### config.mk
export PLATFORM = ihp-sg13g2
export DESIGN_NAME = micro_sequencer
export DESIGN_NICKNAME = d
export VERILOG_FILES = /design/src/rtl/micro_seq_pkg.sv /design/src/rtl/micro_wait_counter.sv /design/src/rtl/micro_sequencer.sv
export SDC_FILE = /design/constraint.sdc
export NUM_CORES = 1
export LEC_CHECK = 0
export ABC_CLOCK_PERIOD_IN_PS = 1200
export BUFFER_PORTS_ARGS = -buffer_cell sg13g2_buf_4
export CAP_MARGIN = 20
export CORE_AREA = 17 17 80 83
export DETAILED_ROUTE_END_ITERATION = 6
export DIE_AREA = 0 0 97 100
export PLACE_DENSITY = 0.69
export SYNTH_ARGS = -nofsm -noshare
export SYNTH_HDL_FRONTEND = slang
export SYNTH_HIERARCHICAL = 1
export SYNTH_SLANG_ARGS = --single-unit
### constraint.sdc
create_clock -name clk -period 1.2 [get_ports clk]
set_input_delay 0.06 -clock clk [delete_from_list [all_inputs] [get_ports clk]]
set_output_delay 0.06 -clock clk [all_outputs]
set_load 0.01 [all_outputs]
### src/rtl/micro_seq_pkg.sv
// Shared widths, sequencing-op encodings and FSM state type for the micro-sequencer.
package micro_seq_pkg;

   localparam int unsigned UADDR_W = 6;
   localparam int unsigned WAIT_W  = 4;

   // Highest micro-address is reserved as the illegal/unmapped code
   localparam logic [UADDR_W-1:0] ILLEGAL_UADDR = UADDR_W'(63);

   typedef enum logic [1:0] {
      SEQ_NEXT = 2'b00,
      SEQ_JUMP = 2'b01,
      SEQ_END  = 2'b10,
      SEQ_RSVD = 2'b11
   } seq_op_e;

   typedef enum logic [1:0] {
      S_IDLE = 2'b00,
      S_EXEC = 2'b01,
      S_WAIT = 2'b10,
      S_TRAP = 2'b11
   } state_e;

endpackage

### src/rtl/micro_wait_counter.sv
// Down-counter holding the remaining hold cycles of a multi-cycle microinstruction.
module micro_wait_counter #(
   parameter int unsigned W = 4
) (
   input  logic         clk,
   input  logic         reset_n,
   input  logic         load,
   input  logic [W-1:0] load_value,
   input  logic         dec,
   output logic         last_c
);

   logic [W-1:0] count;

   // Load takes priority; decrement saturates at zero
   always_ff @(posedge clk or negedge reset_n) begin
      if (!reset_n) begin
         count <= '0;
      end else if (load) begin
         count <= load_value;
      end else if (dec && (count != '0)) begin
         count <= count - W'(1);
      end
   end

   // Final hold cycle: sequencing op is applied on this cycle
   always_comb begin
      last_c = (count == W'(1));
   end

endmodule

### src/rtl/micro_sequencer.sv
// Micro-sequencer: dispatches mapped micro-addresses and walks the control store.
module micro_sequencer #(
   parameter int unsigned UADDR_W = micro_seq_pkg::UADDR_W,
   parameter int unsigned WAIT_W  = micro_seq_pkg::WAIT_W
) (
   input  logic               clk,
   input  logic               reset_n,
   input  logic [UADDR_W-1:0] mapped_address,
   input  logic               instr_valid,
   output logic               instr_ready,
   input  logic [1:0]         ucode_seq,
   input  logic [UADDR_W-1:0] ucode_target,
   input  logic [WAIT_W-1:0]  ucode_wait,
   input  logic               stall,
   input  logic               trap_ack,
   output logic [UADDR_W-1:0] upc,
   output logic               upc_valid,
   output logic               illegal_trap
);

   import micro_seq_pkg::*;

   localparam logic [UADDR_W-1:0] ILLEGAL = {UADDR_W{1'b1}};

   state_e             state_q;
   state_e             state_d;
   logic [UADDR_W-1:0] upc_d;
   logic               cnt_load;
   logic               cnt_dec;
   logic               cnt_last;
   logic               apply_seq;

   micro_wait_counter #(
      .W (WAIT_W)
   ) u_wait_counter (
      .clk        (clk),
      .reset_n    (reset_n),
      .load       (cnt_load),
      .load_value (ucode_wait),
      .dec        (cnt_dec),
      .last_c     (cnt_last)
   );

   // State and micro-PC registers
   always_ff @(posedge clk or negedge reset_n) begin
      if (!reset_n) begin
         state_q <= S_IDLE;
         upc     <= '0;
      end else begin
         state_q <= state_d;
         upc     <= upc_d;
      end
   end

   // Next-state, micro-PC update and decoded handshake/status outputs
   always_comb begin
      state_d      = state_q;
      upc_d        = upc;
      cnt_load     = 1'b0;
      cnt_dec      = 1'b0;
      instr_ready  = 1'b0;
      upc_valid    = 1'b0;
      illegal_trap = 1'b0;
      apply_seq    = 1'b0;

      case (state_q)
         S_IDLE: begin
            instr_ready = 1'b1;
         end
         S_EXEC: begin
            upc_valid = 1'b1;
            if (!stall) begin
               if (ucode_wait != '0) begin
                  cnt_load = 1'b1;
                  state_d  = S_WAIT;
               end else begin
                  apply_seq = 1'b1;
               end
            end
         end
         S_WAIT: begin
            if (!stall) begin
               cnt_dec = 1'b1;
               if (cnt_last) begin
                  apply_seq = 1'b1;
               end
            end
         end
         S_TRAP: begin
            illegal_trap = 1'b1;
            if (trap_ack) begin
               state_d = S_IDLE;
            end
         end
         default: begin
            state_d = S_IDLE;
         end
      endcase

      // Sequencing op; landing on the illegal address traps rather than wrapping
      if (apply_seq) begin
         case (seq_op_e'(ucode_seq))
            SEQ_NEXT: begin
               upc_d   = upc + UADDR_W'(1);
               state_d = (upc_d == ILLEGAL) ? S_TRAP : S_EXEC;
            end
            SEQ_JUMP: begin
               upc_d   = ucode_target;
               state_d = (upc_d == ILLEGAL) ? S_TRAP : S_EXEC;
            end
            SEQ_END: begin
               state_d     = S_IDLE;
               instr_ready = 1'b1;
            end
            default: begin
               upc_d   = ILLEGAL;
               state_d = S_TRAP;
            end
         endcase
      end

      // Dispatch from IDLE or back-to-back on an END cycle
      if (instr_ready && instr_valid) begin
         upc_d   = mapped_address;
         state_d = (mapped_address == ILLEGAL) ? S_TRAP : S_EXEC;
      end
   end

endmodule

# After elaboration in Yosys (flattened, before gate mapping)
# Index checks and enable logic that the tools add are counted.
# classes
n_eq_ne	13
n_reduce_logical	11
addsub	2
muxes	30
# ops
operator	n
$eq 6x6->1 const B	3
$pmux 6 s3	1
$mux 2	8
$mux 1	14
$mux 6	2
$ne 4x4->1 const B	3
$reduce_bool 4->1	3
$mux 4	2
$add 6x1->6 const B	1
$eq 2x2->1 const B	3
$pmux 2 s3	1
$eq 2x1->1 const B	2
$eq 4x1->1 const B	1
$logic_not 2->1	2
$pmux 2 s2	1
$reduce_and 4->1	1
$reduce_bool 2->1	2
$sub 4x1->4 const B	1
$logic_and 1x1->1	2
$ne 2x2->1 const B	1
$pmux 1 s2	1
$reduce_and 2->1	1
# totals
elab_cells	59
ff_bits	12
out_inout_bits	9
inputBits	23

# Depth between registers and ports, before layout
# Gate-level depths: netlist of the first run.
# depth
ltp_word	8
mapped_depth	8

# Modules after synthesis
# Netlist of the first run, hierarchy kept.
# modules_own_cells
mod	cells_per_inst	n_inst	area_per_inst_um2	seq_area_each_um2
micro_sequencer	99	1	1291.7	391.9
micro_wait_counter	27	1	417.3	196.0

# Least setup slack after synthesis of the first run
# No wires, ideal clock.
# synth_timing
kind	register -> register
from	register u_wait_counter.count[1]
to	register upc[4]
period_less_slack_ns	1.142
path_stages_with_launch	9
arrival_ns	1.023
setup_slack_ns	0.058
required_time_ns	1.081
cell_sequence	dfrbpq_1 > nor3_2 > and2_1 > nand2b_1 > o21ai_1 > a21o_1 > buf_1 > a221oi_1 > a21o_1
# synth_between
elab_chain_len	8
word_cells_on_any_way	10
classes_between	eq/ne: 2; mux: 5; reduce/logical: 3
# synth_lines
element	line_no	text
start, declared	micro_wait_counter.sv:13	logic [W-1:0] count;
start signal, assigned	micro_wait_counter.sv:20	count <= load_value;
start signal, assigned	micro_wait_counter.sv:22	count <= count - W'(1);
$eq 4x1->1 (*)	micro_wait_counter.sv:28	last_c = (count == W'(1));
via cnt_last	micro_sequencer.sv:30	logic cnt_last;
$mux 1 (*)	micro_sequencer.sv:84	if (cnt_last) begin
$mux 1 (*)	micro_sequencer.sv:82	if (!stall) begin
$pmux 1 s2 (*)	micro_sequencer.sv:66	case (state_q)
$mux 1	micro_sequencer.sv:101	if (apply_seq) begin
$logic_and 1x1->1	micro_sequencer.sv:123	if (instr_ready && instr_valid) begin
$ne 2x2->1 (no source line) or $reduce_bool 2->1 (tied branches)	--	
$reduce_and 2->1 (no source line)	--	
end signal, assigned	micro_sequencer.sv:51	upc <= upc_d;
end, declared	micro_sequencer.sv:16	output logic [UADDR_W-1:0] upc,
# Mark *: on every way through the listed nets, which the timed path passes. The rest lies on a longest branch.
# A chain may end at the register's enable or synchronous reset.

# Worst setup path in the final report of the first run
# layout_timing
from	register u_wait_counter.count[1]
to	register upc[3]
# The elaborated chain is that of the path after synthesis.

==> impl_metrics.csv, run 1 <==
group,metric,value,unit
floorplan,die_h,100,µm
finish,seq_area,590,µm²
clock_tree,cts_tree,"done",
timing,worst_slew_pin_slew,252,ps
pwr,power_leakage,103,nW
timing,rsz0062_at_grt,"true",
run,drv_cap,0,
clock_tree,clk_pin_slew_worst_paths,80,ps
synth,syn_inst,126,
synth,synth_ff_type,"dfrbpq_1",
routing,drtPass1Iterations,4,
synth,yosysSeqAreaShare,34.4,%
min_path,worstHoldStart,"mapped_address[1]",
timing,finalSetupTns,0,ps
routing,drc,0,
synth,synth_top_area_share,34.4,%
routing,routed_wl,4330,µm
floorplan,rows,16,
clock_tree,clkSinkCount,12,
pwr,p_total,1.38,mW
global_routing,antenna_found_initial,0,
routing,viasPerCell,6.29,
floorplan,nWellTaps,0,
setup_path,worstPathArrival,1230,ps
routing,drtIter0Drc,64,
place,dpl_worst_slack,-12.5,ps
synth,syn-num-nets,149,
synth,synth-seq-cells,12,
setup_path,critPathRequiredTime,1260,ps
timing,fmax,855,MHz
clock_tree,clock_latency,170,ps
timing,fin_skew,5.33,ps
floorplan,start_util,45.3,%
timing,slew_viol_final,0,
timing,layout_setup_ws,29.7,ps
synth,yosysTopAreaCell,"dfrbpq_1",
timing,hold_violations,0,
timing,min_period,1170,ps
setup_path,path_class,"register to register",
routing,ant_nets,0,
global_routing,grt_start_max_net_pins,9,
timing,holdWs,62.9,ps
finish,fin_nets,202,
global_routing,grt.total_usage,6.57,%
setup_path,r2r_setup_slack,30,ps
global_routing,grt_pass1_vias,1154,
setup_path,startpoint_type,"register",
run_status,status,"completed",
finish,final_area,2320,µm²
min_path,min_path_type,"input port to register",
place,detailed_place_hpwl,3650,µm
min_path,whs_endpoint,"upc[1]",
global_routing,grt_pass1_wl,6980,µm
clock_tree,holdBufCountCts,0,
setup_path,reg2regPathDepth,7,
setup_path,reg2reg_from,"u_wait_counter/count[1]",
floorplan,dieArea,9700,µm²
synth,netlist_area,1710,µm²
clock_tree,cts_buffers,3,
place,place_area,2250,µm²
finish,fillers,223,
synth,synthDistinctLibCells,28,
timing,fin_crit_sh,97.5,%
timing,setup_violations,0,
finish,areaGrowthSynthToFinish,35.8,%
place,place_congestion,0.484,
clock_tree,h-tree-depth,1,
timing,drv_fanout,0,
floorplan,die_x,97,µm
synth,ys_warn_count,4,
clock_tree,cts_root_buf,"buf_2",
global_routing,gr-total-overflow,0,
routing,vias,1113,
setup_path,worstPathMaxFanout,6,
clock_tree,clk_path_buf_depth,2,
synth,syn_area_per_cell,13.6,µm²
routing,avgRoutedWirePerCell,24.4,µm
min_path,whs_path_depth,3,
finish,multi_input_area,1060,µm²
pwr,ir_drop,4420,µV
timing,max-slew-margin-rel,89.9,%
floorplan,core_area,3770,µm²
finish,n_antenna_cell,0,
finish,drive_gt1_share,24.3,%
place,place.port_buffers,31,
setup_path,r2r_end,"upc[3]",
synth,synth.most_common_cell,"o21ai_1",
synth,synth_common_cells,"o21ai_1, dfrbpq_1, nand2_1",
synth,ys_top_cells_by_area,"dfrbpq_1, o21ai_1, a21oi_1, mux2_1, nand2_1",
setup_path,endpoint_kind,"register",
pwr,p_per_area,594,nW/µm²
floorplan,ios,32,
how the worst max path moves through the flow:
| stage | from | to | slack, ps | cells past startpoint |
|---|---|---|---|---|
| 3_5_place_dp | u_wait_counter/count[1] | state_q[1] | -10 | 7 |
| 5_1_grt | u_wait_counter/count[1] | upc[4] | -60 | 8 |
| 2_1_floorplan | u_wait_counter/count[1] | upc[4] | 60 | 8 |
| 3_3_place_gp | u_wait_counter/count[1] | upc[4] | 60 | 7 |
| 6_report | u_wait_counter/count[1] | upc[3] | 30 | 7 |
| 4_1_cts | u_wait_counter/count[1] | upc[3] | 7 | 7 |
repair_timing:
| action | in CTS | in global routing |
|---|---|---|
| pin swaps | 1 | 8 |
| setup buffers | 1 | 3 |
| resized for setup | 3 | 2 |
| setup endpoints to repair | 3 | 8 |
| gates cloned | 0 | 0 |
area by class of cell:
cell class	instances	share of cell area, %
clock buffers	3	1.17
inverters	7	1.64
multi-input cells	103	45.7
flip-flops and latches	12	25.4
repair buffers	52	26.1
worst max-delay path, stage by stage, from the launching register on:
cell	delay, ps
dfrbpq_1	200
nor3_2	100
and2_1	100
nand2b_1	90
or2_1	150
a21o_2	190
a221oi_1	150
a21o_1	100
metal layers:
metal	track usage, %	wire, µm	vias up
Metal1	-	-	565
Metal2	16.6	2200	508
Metal3	10.4	1910	38
Metal4	0.320	193	2
Metal5	0	19	-
sequential cells by signal, indices dropped and copies added (netlist names):
register	count
upc	6
state_q	2
u_wait_counter/count	4
power breakdown:
group	switching, mW	internal [mW]
logic	0.216	0.288
clock network	0.0832	0.0503
registers	0.0795	0.662
placed cells by master (no fill, tap or decap), types with 7 or more instances in the layout:
cell type  count
a21oi_1        7
buf_1         19
buf_4         31
dfrbpq_1      11
inv_1          7
nand2_1       10
nand2b_1       8
nand3_1        8
nor2b_1        8
o21ai_1       14
metrics by stage:
stage | std cells | utilization [%]
6_report | 177 | 61.5
5_1_grt | 177 | 61.5
4_1_cts | 174 | 60.8
3_5_place_dp | 170 | 59.7
3_3_place_gp | 170 | 59.7
2_1_floorplan | 126 | -
cell families (layout without fill, tap and decap cells):
logic type,after synthesis,in the layout,share of synthesized area [%]
AO/OA/AOI/OAI,35,35,21.1
XOR/XNOR,3,3,2.55
buffers and inverters,11,62,4.14
flip-flops,12,12,34.4
multiplexers,4,4,4.25
AND/OR/NAND/NOR,61,61,33.5
Power figures use the tool's default switching activity.
==> run 2: changes to the inputs <==
--- a/config.mk
+++ b/config.mk
@@ -8,10 +8,12 @@
 export ABC_CLOCK_PERIOD_IN_PS = 1200
 export BUFFER_PORTS_ARGS = -buffer_cell sg13g2_buf_4
 export CAP_MARGIN = 20
-export CORE_AREA = 17 17 80 83
+export CELL_PAD_IN_SITES_DETAIL_PLACEMENT = 1
+export CELL_PAD_IN_SITES_GLOBAL_PLACEMENT = 1
+export CORE_MARGIN = 17
+export CORE_UTILIZATION = 35
 export DETAILED_ROUTE_END_ITERATION = 6
-export DIE_AREA = 0 0 97 100
-export PLACE_DENSITY = 0.69
+export PLACE_DENSITY = 0.73
 export SYNTH_ARGS = -nofsm -noshare
 export SYNTH_HDL_FRONTEND = slang
 export SYNTH_HIERARCHICAL = 1
==> run 2 against run 1 <==
- the run now ends with negative setup slack unresolved
- global-route usage decreased by 0.74 points
- cell count is 3.4% higher
- routed wire length up 5.4%
- worst hold slack better by 9.0 ps
- non-clock buffer count up 6
- sequential power up 2%
- die area grew 11%
- clock-buffer cell count unchanged
- critical path depth did not move
- register-to-register slack lost 50 ps
- critical endpoint unchanged
- largest cell class unchanged
==> impl_metrics.csv, run 2 (synthesized netlist as in run 1, its figures left out) <==
group,metric,value,unit
setup_path,crit_path_max_incr_delay,190,ps
routing,ant_nets,0,
clock_tree,clock_latency,170,ps
global_routing,grt_start_max_net_pins,9,
run,drv_cap,0,
routing,avgRoutedWirePerCell,24.9,µm
timing,worst_slew_pin_slew,226,ps
pwr,power_leakage,127,nW
finish,most-common-layout-cells,"buf_4, buf_1, o21ai_1",
finish,n_antenna_cell,0,
finish,top_register,"upc",
routing,routed_wl,4560,µm
setup_path,path_class,"register to register",
place,place.port_buffers,31,
floorplan,die_x,104,µm
clock_tree,cts_root_buf,"buf_4",
timing,fmax,822,MHz
timing,hold_violations,0,
timing,slew_viol_final,0,
routing,drc,0,
setup_path,startpoint_type,"register",
floorplan,start_util,38.2,%
routing,wl_metal4,56,µm
pwr,p_total,1.43,mW
finish,drive_gt1_share,25.7,%
setup_path,worstPathMaxFanout,6,
routing,viasPerCell,6.14,
timing,rsz0062_at_grt,"true",
setup_path,endpoint_kind,"register",
timing,max-slew-margin-rel,91.0,%
place,place_congestion,0.485,
setup_path,path_cells,"nor3_2 > and2_1 > nand2b_1 > or2_1 > a21o_2 > a221oi_1 > a21o_1",
floorplan,nWellTaps,0,
pwr,ir_drop,6100,µV
timing,fin_skew,0.777,ps
floorplan,dieArea,10800,µm²
routing,highest_layer,"Metal4",
place,detailed_place_hpwl,3750,µm
clock_tree,clk_pin_slew_worst_paths,40,ps
timing,finalSetupTns,-15.9,ps
clock_tree,cts_buffers,3,
finish,fin_util,53.6,%
finish,reg_top3,"upc x6, u_wait_counter/count x4, state_q x2",
finish,largest_reg_flops,6,
clock_tree,cts_tree,"done",
routing,drt-metal2-wl,2570,µm
timing,layout_setup_ws,-15.9,ps
floorplan,rows,17,
pwr,p_per_area,598,nW/µm²
clock_tree,clk_path_buf_depth,2,
routing,vias,1123,
run_status,violations,"negative setup slack",
timing,drv_fanout,0,
min_path,min_path_type,"input port to register",
finish,final_common_cell,"buf_4",
global_routing,antenna_found_initial,0,
setup_path,worstPathArrival,1270,ps
global_routing,grt_pass1_wl,7110,µm
global_routing,gr-total-overflow,0,
floorplan,die_h,104,µm
floorplan,ios,32,
global_routing,grt.total_usage,5.84,%
timing,fin_crit_sh,101,%
routing,drtIter0Drc,78,
floorplan,core_area,4470,µm²
clock_tree,clkSinkCount,12,
global_routing,grt_pass1_vias,1173,
run_status,status,"finished, violations left",
routing,dr_wl_metal3,1930,µm
finish,areaGrowthSynthToFinish,40.2,%
timing,min_period,1220,ps
clock_tree,h-tree-depth,1,
routing,drtPass1Iterations,4,
finish,fin_nets,208,
timing,setup_violations,1,
setup_path,slowest_stage,"dfrbpq_2",
setup_path,critPathRequiredTime,1250,ps
run 2: path summary, 6_finish.rpt:
kind	cells past startpoint	from	to	slack [ps]
hold / removal	3	mapped_address[1]	upc[1]	70
hold reg to reg	3	u_wait_counter/count[3]	u_wait_counter/count[3]	420
max in group asynchronous	2	reset_n	u_wait_counter/count[3]	840
setup / recovery	7	u_wait_counter/count[1]	upc[3]	-20
min in group asynchronous	1	reset_n	u_wait_counter/count[0]	80
setup reg to reg	7	u_wait_counter/count[1]	upc[3]	-20
run 2: layer usage:
layer	vias to the layer above	global-route usage (%)
Metal1	579	-
Metal2	523	15.3
Metal3	21	8.89
Metal4	0	0
Metal5	-	0
run 2: metrics by stage:
step	hold WS (ps)	instances	cell area (µm²)	setup slack, ps
global placement	242	171	2260	34.5
global route	74.6	183	2400	-103
detailed placement	250	171	2260	-23.7
floorplan	156	126	1710	57.5
CTS	64.4	181	2360	-1.98
finish	72.0	183	2400	-15.9
run 2: critical path, delay by kind of cell, from the launching register on:
family | cells | cell delay, ps
DFF | 1 | 190
AOI/OAI and AO/OA | 3 | 450
and+or+nand+nor | 4 | 470
run 2: cell type report:
cell class                 instances  area [µm²]
clock buffer                       3        43.5
fill                             322        2080
inverter                           7        38.1
multi-input combinational        103        1070
sequential                        12         591
timing repair buffer              58         650
run 2: what timing repair did:
action	in CTS	in global routing
pin swaps	5	5
setup buffers	7	2
gates resized for setup	3	5
hold buffers	0	0
setup endpoints to repair	4	9
gates cloned	0	0
run 2: report_power, final:
part	switching [mW]	total (mW)	internal, mW
clock network	0.0742	0.166	0.0918
logic	0.226	0.513	0.287
registers	0.0865	0.754	0.667
==> run 3: changes to the inputs <==
--- a/config.mk
+++ b/config.mk
@@ -6,7 +6,7 @@
 export NUM_CORES = 1
 export LEC_CHECK = 0
 export ABC_CLOCK_PERIOD_IN_PS = 1200
-export BUFFER_PORTS_ARGS = -buffer_cell sg13g2_buf_4
+export BUFFER_PORTS_ARGS = -buffer_cell sg13g2_buf_2
 export CAP_MARGIN = 20
 export CELL_PAD_IN_SITES_DETAIL_PLACEMENT = 1
 export CELL_PAD_IN_SITES_GLOBAL_PLACEMENT = 1
==> run 3 against run 2 <==
- the run still ends with negative setup slack unresolved
- fmax shrank 2.3%
- clock-buffer cell count unchanged
- sequential share of layout area is 2.2 points higher
- first-iteration DRC count is 7.7% higher
- global-route usage decreased by 0.14 points
- clock power rose by 2%
- critical path depth increased by 1
- utilization down 4.4 points
- largest power group unchanged
==> impl_metrics.csv, run 3 (synthesized netlist as in run 1, its figures left out) <==
group,metric,value,unit
timing,worst_slew_pin_slew,237,ps
finish,fillers,339,
clock_tree,clock_latency,170,ps
setup_path,crit_path_max_incr_delay,200,ps
floorplan,core_area,4470,µm²
clock_tree,clk_pin_slew_worst_paths,40,ps
floorplan,dieArea,10800,µm²
setup_path,slowest_stage,"dfrbpq_2",
place,detailed_place_hpwl,3760,µm
finish,fin_util,49.2,%
run_status,violations,"negative setup slack",
setup_path,path_cells,"nor3_2 > and2_1 > nand2b_1 > or2_1 > a21o_2 > buf_1 > a22oi_1 > mux2_1",
setup_path,cp-startpoint,"u_wait_counter/count[2]",
timing,rsz0062_at_grt,"true",
routing,ant_nets,0,
timing,hold_violations,0,
finish,top_register,"upc",
setup_path,worstPathMaxFanout,5,
pwr,power_leakage,134,nW
finish,n_antenna_cell,0,
place,place.port_buffers,31,
routing,avgRoutedWirePerCell,25.8,µm
finish,drive_gt1_share,26.3,%
clock_tree,cts_tree,"done",
finish,layout.cells.non_filler,179,
global_routing,grt_start_max_net_pins,9,
finish,fin_nets,204,
clock_tree,cts_buffers,3,
timing,fmax,803,MHz
place,post-place-cells,171,
routing,viasPerCell,6.16,
run_status,status,"finished, violations left",
setup_path,reg2reg_from,"u_wait_counter/count[2]",
pwr,p_per_area,624,nW/µm²
setup_path,endpoint_kind,"register",
timing,fin_skew,1.07,ps
clock_tree,cts_root_buf,"buf_4",
timing,fin_crit_sh,104,%
clock_tree,clk_path_buf_depth,2,
global_routing,antenna_found_initial,0,
setup_path,startpoint_type,"register",
routing,drc,0,
finish,largest_reg_flops,6,
global_routing,grt_pass1_vias,1126,
global_routing,gr-total-overflow,0,
global_routing,grt.total_usage,5.70,%
floorplan,ios,32,
floorplan,rows,17,
timing,slew_viol_final,0,
routing,vias,1102,
clock_tree,holdBufCountCts,0,
timing,drv_fanout,0,
min_path,min_path_type,"input port to register",
floorplan,die_h,104,µm
timing,holdWs,60.8,ps
clock_tree,h-tree-depth,1,
finish,most-common-layout-cells,"buf_2, buf_1, o21ai_1",
timing,setup_violations,3,
timing,max-slew-margin-rel,90.6,%
clock_tree,clkSinkCount,12,
floorplan,nWellTaps,0,
routing,routed_wl,4620,µm
timing,finalSetupTns,-66.8,ps
pwr,ir_drop,3030,µV
setup_path,worstPathArrival,1300,ps
floorplan,start_util,38.2,%
finish,areaGrowthSynthToFinish,28.7,%
global_routing,grt_pass1_wl,6950,µm
routing,drtPass1Iterations,4,
setup_path,critPathRequiredTime,1250,ps
timing,layout_setup_ws,-44.7,ps
finish,final_common_cell,"buf_2",
finish,reg_top3,"upc x6, u_wait_counter/count x4, state_q x2",
floorplan,die_x,104,µm
place,place_congestion,0.486,
run,drv_cap,0,
routing,drtIter0Drc,84,
min_path,worstHoldStart,"mapped_address[1]",
timing,min_period,1240,ps
setup_path,path_class,"register to register",
run 3: changes by cell type in the layout (fill, tap and decap cells not counted), sizes merged:
cell  before  now
buf       61   57
run 3: where the power goes:
part / internal, mW / switching (mW)
Clock: 0.0919 / 0.0776
Sequential: 0.667 / 0.0984
Combinational: 0.230 / 0.207
Total: 0.989 / 0.383
run 3: routing by layer:
layer	vias up	track usage, %	wire [µm]
Metal1	573	-	-
Metal2	518	15.7	2760
Metal3	11	8.11	1830
Metal4	0	0	27
Metal5	-	0	0
run 3: metrics by stage:
| step | power, mW | cell area [µm²] | setup WS [ps] |
|---|---|---|---|
| 2_1_floorplan | 0.995 | 1710 | 57.5 |
| 3_3_place_gp | 1.20 | 2090 | 35.1 |
| 6_report | 1.37 | 2200 | -44.7 |
| 4_1_cts | 1.38 | 2160 | -17.9 |
| 3_5_place_dp | 1.20 | 2090 | -13.3 |
| 5_1_grt | 1.44 | 2200 | -109 |
run 3: final cells by class:
class                      count  area, µm²  area share (%)
clock buffer                   3       43.5            1.98
sequential                    12        591            26.9
inverter                       7       38.1            1.73
multi-input combinational    103       1070            48.8
timing repair buffer          54        452            20.5
run 3: timing repair:
item	4_1_cts	5_1_grt
setup buffers	2	3
pin swaps	6	8
setup endpoints to repair	2	10
resized for setup	4	6
run 3: worst paths after layout:
path	to	slack, ps	cells past startpoint
max in group asynchronous	upc[3]	810	2
min in group asynchronous	u_wait_counter/count[0]	110	1
hold reg to reg	u_wait_counter/count[3]	420	3
hold / removal	upc[1]	60	3
setup reg to reg	upc[0]	-40	8
setup / recovery	upc[0]	-40	8
run 3: critical path: cells and delay by family (launching register included):
family          cells  cell delay [ps]
simple gates        4              480
compound gates      2              260
flops               1              200
mux                 1              110
buf+inv             1               90
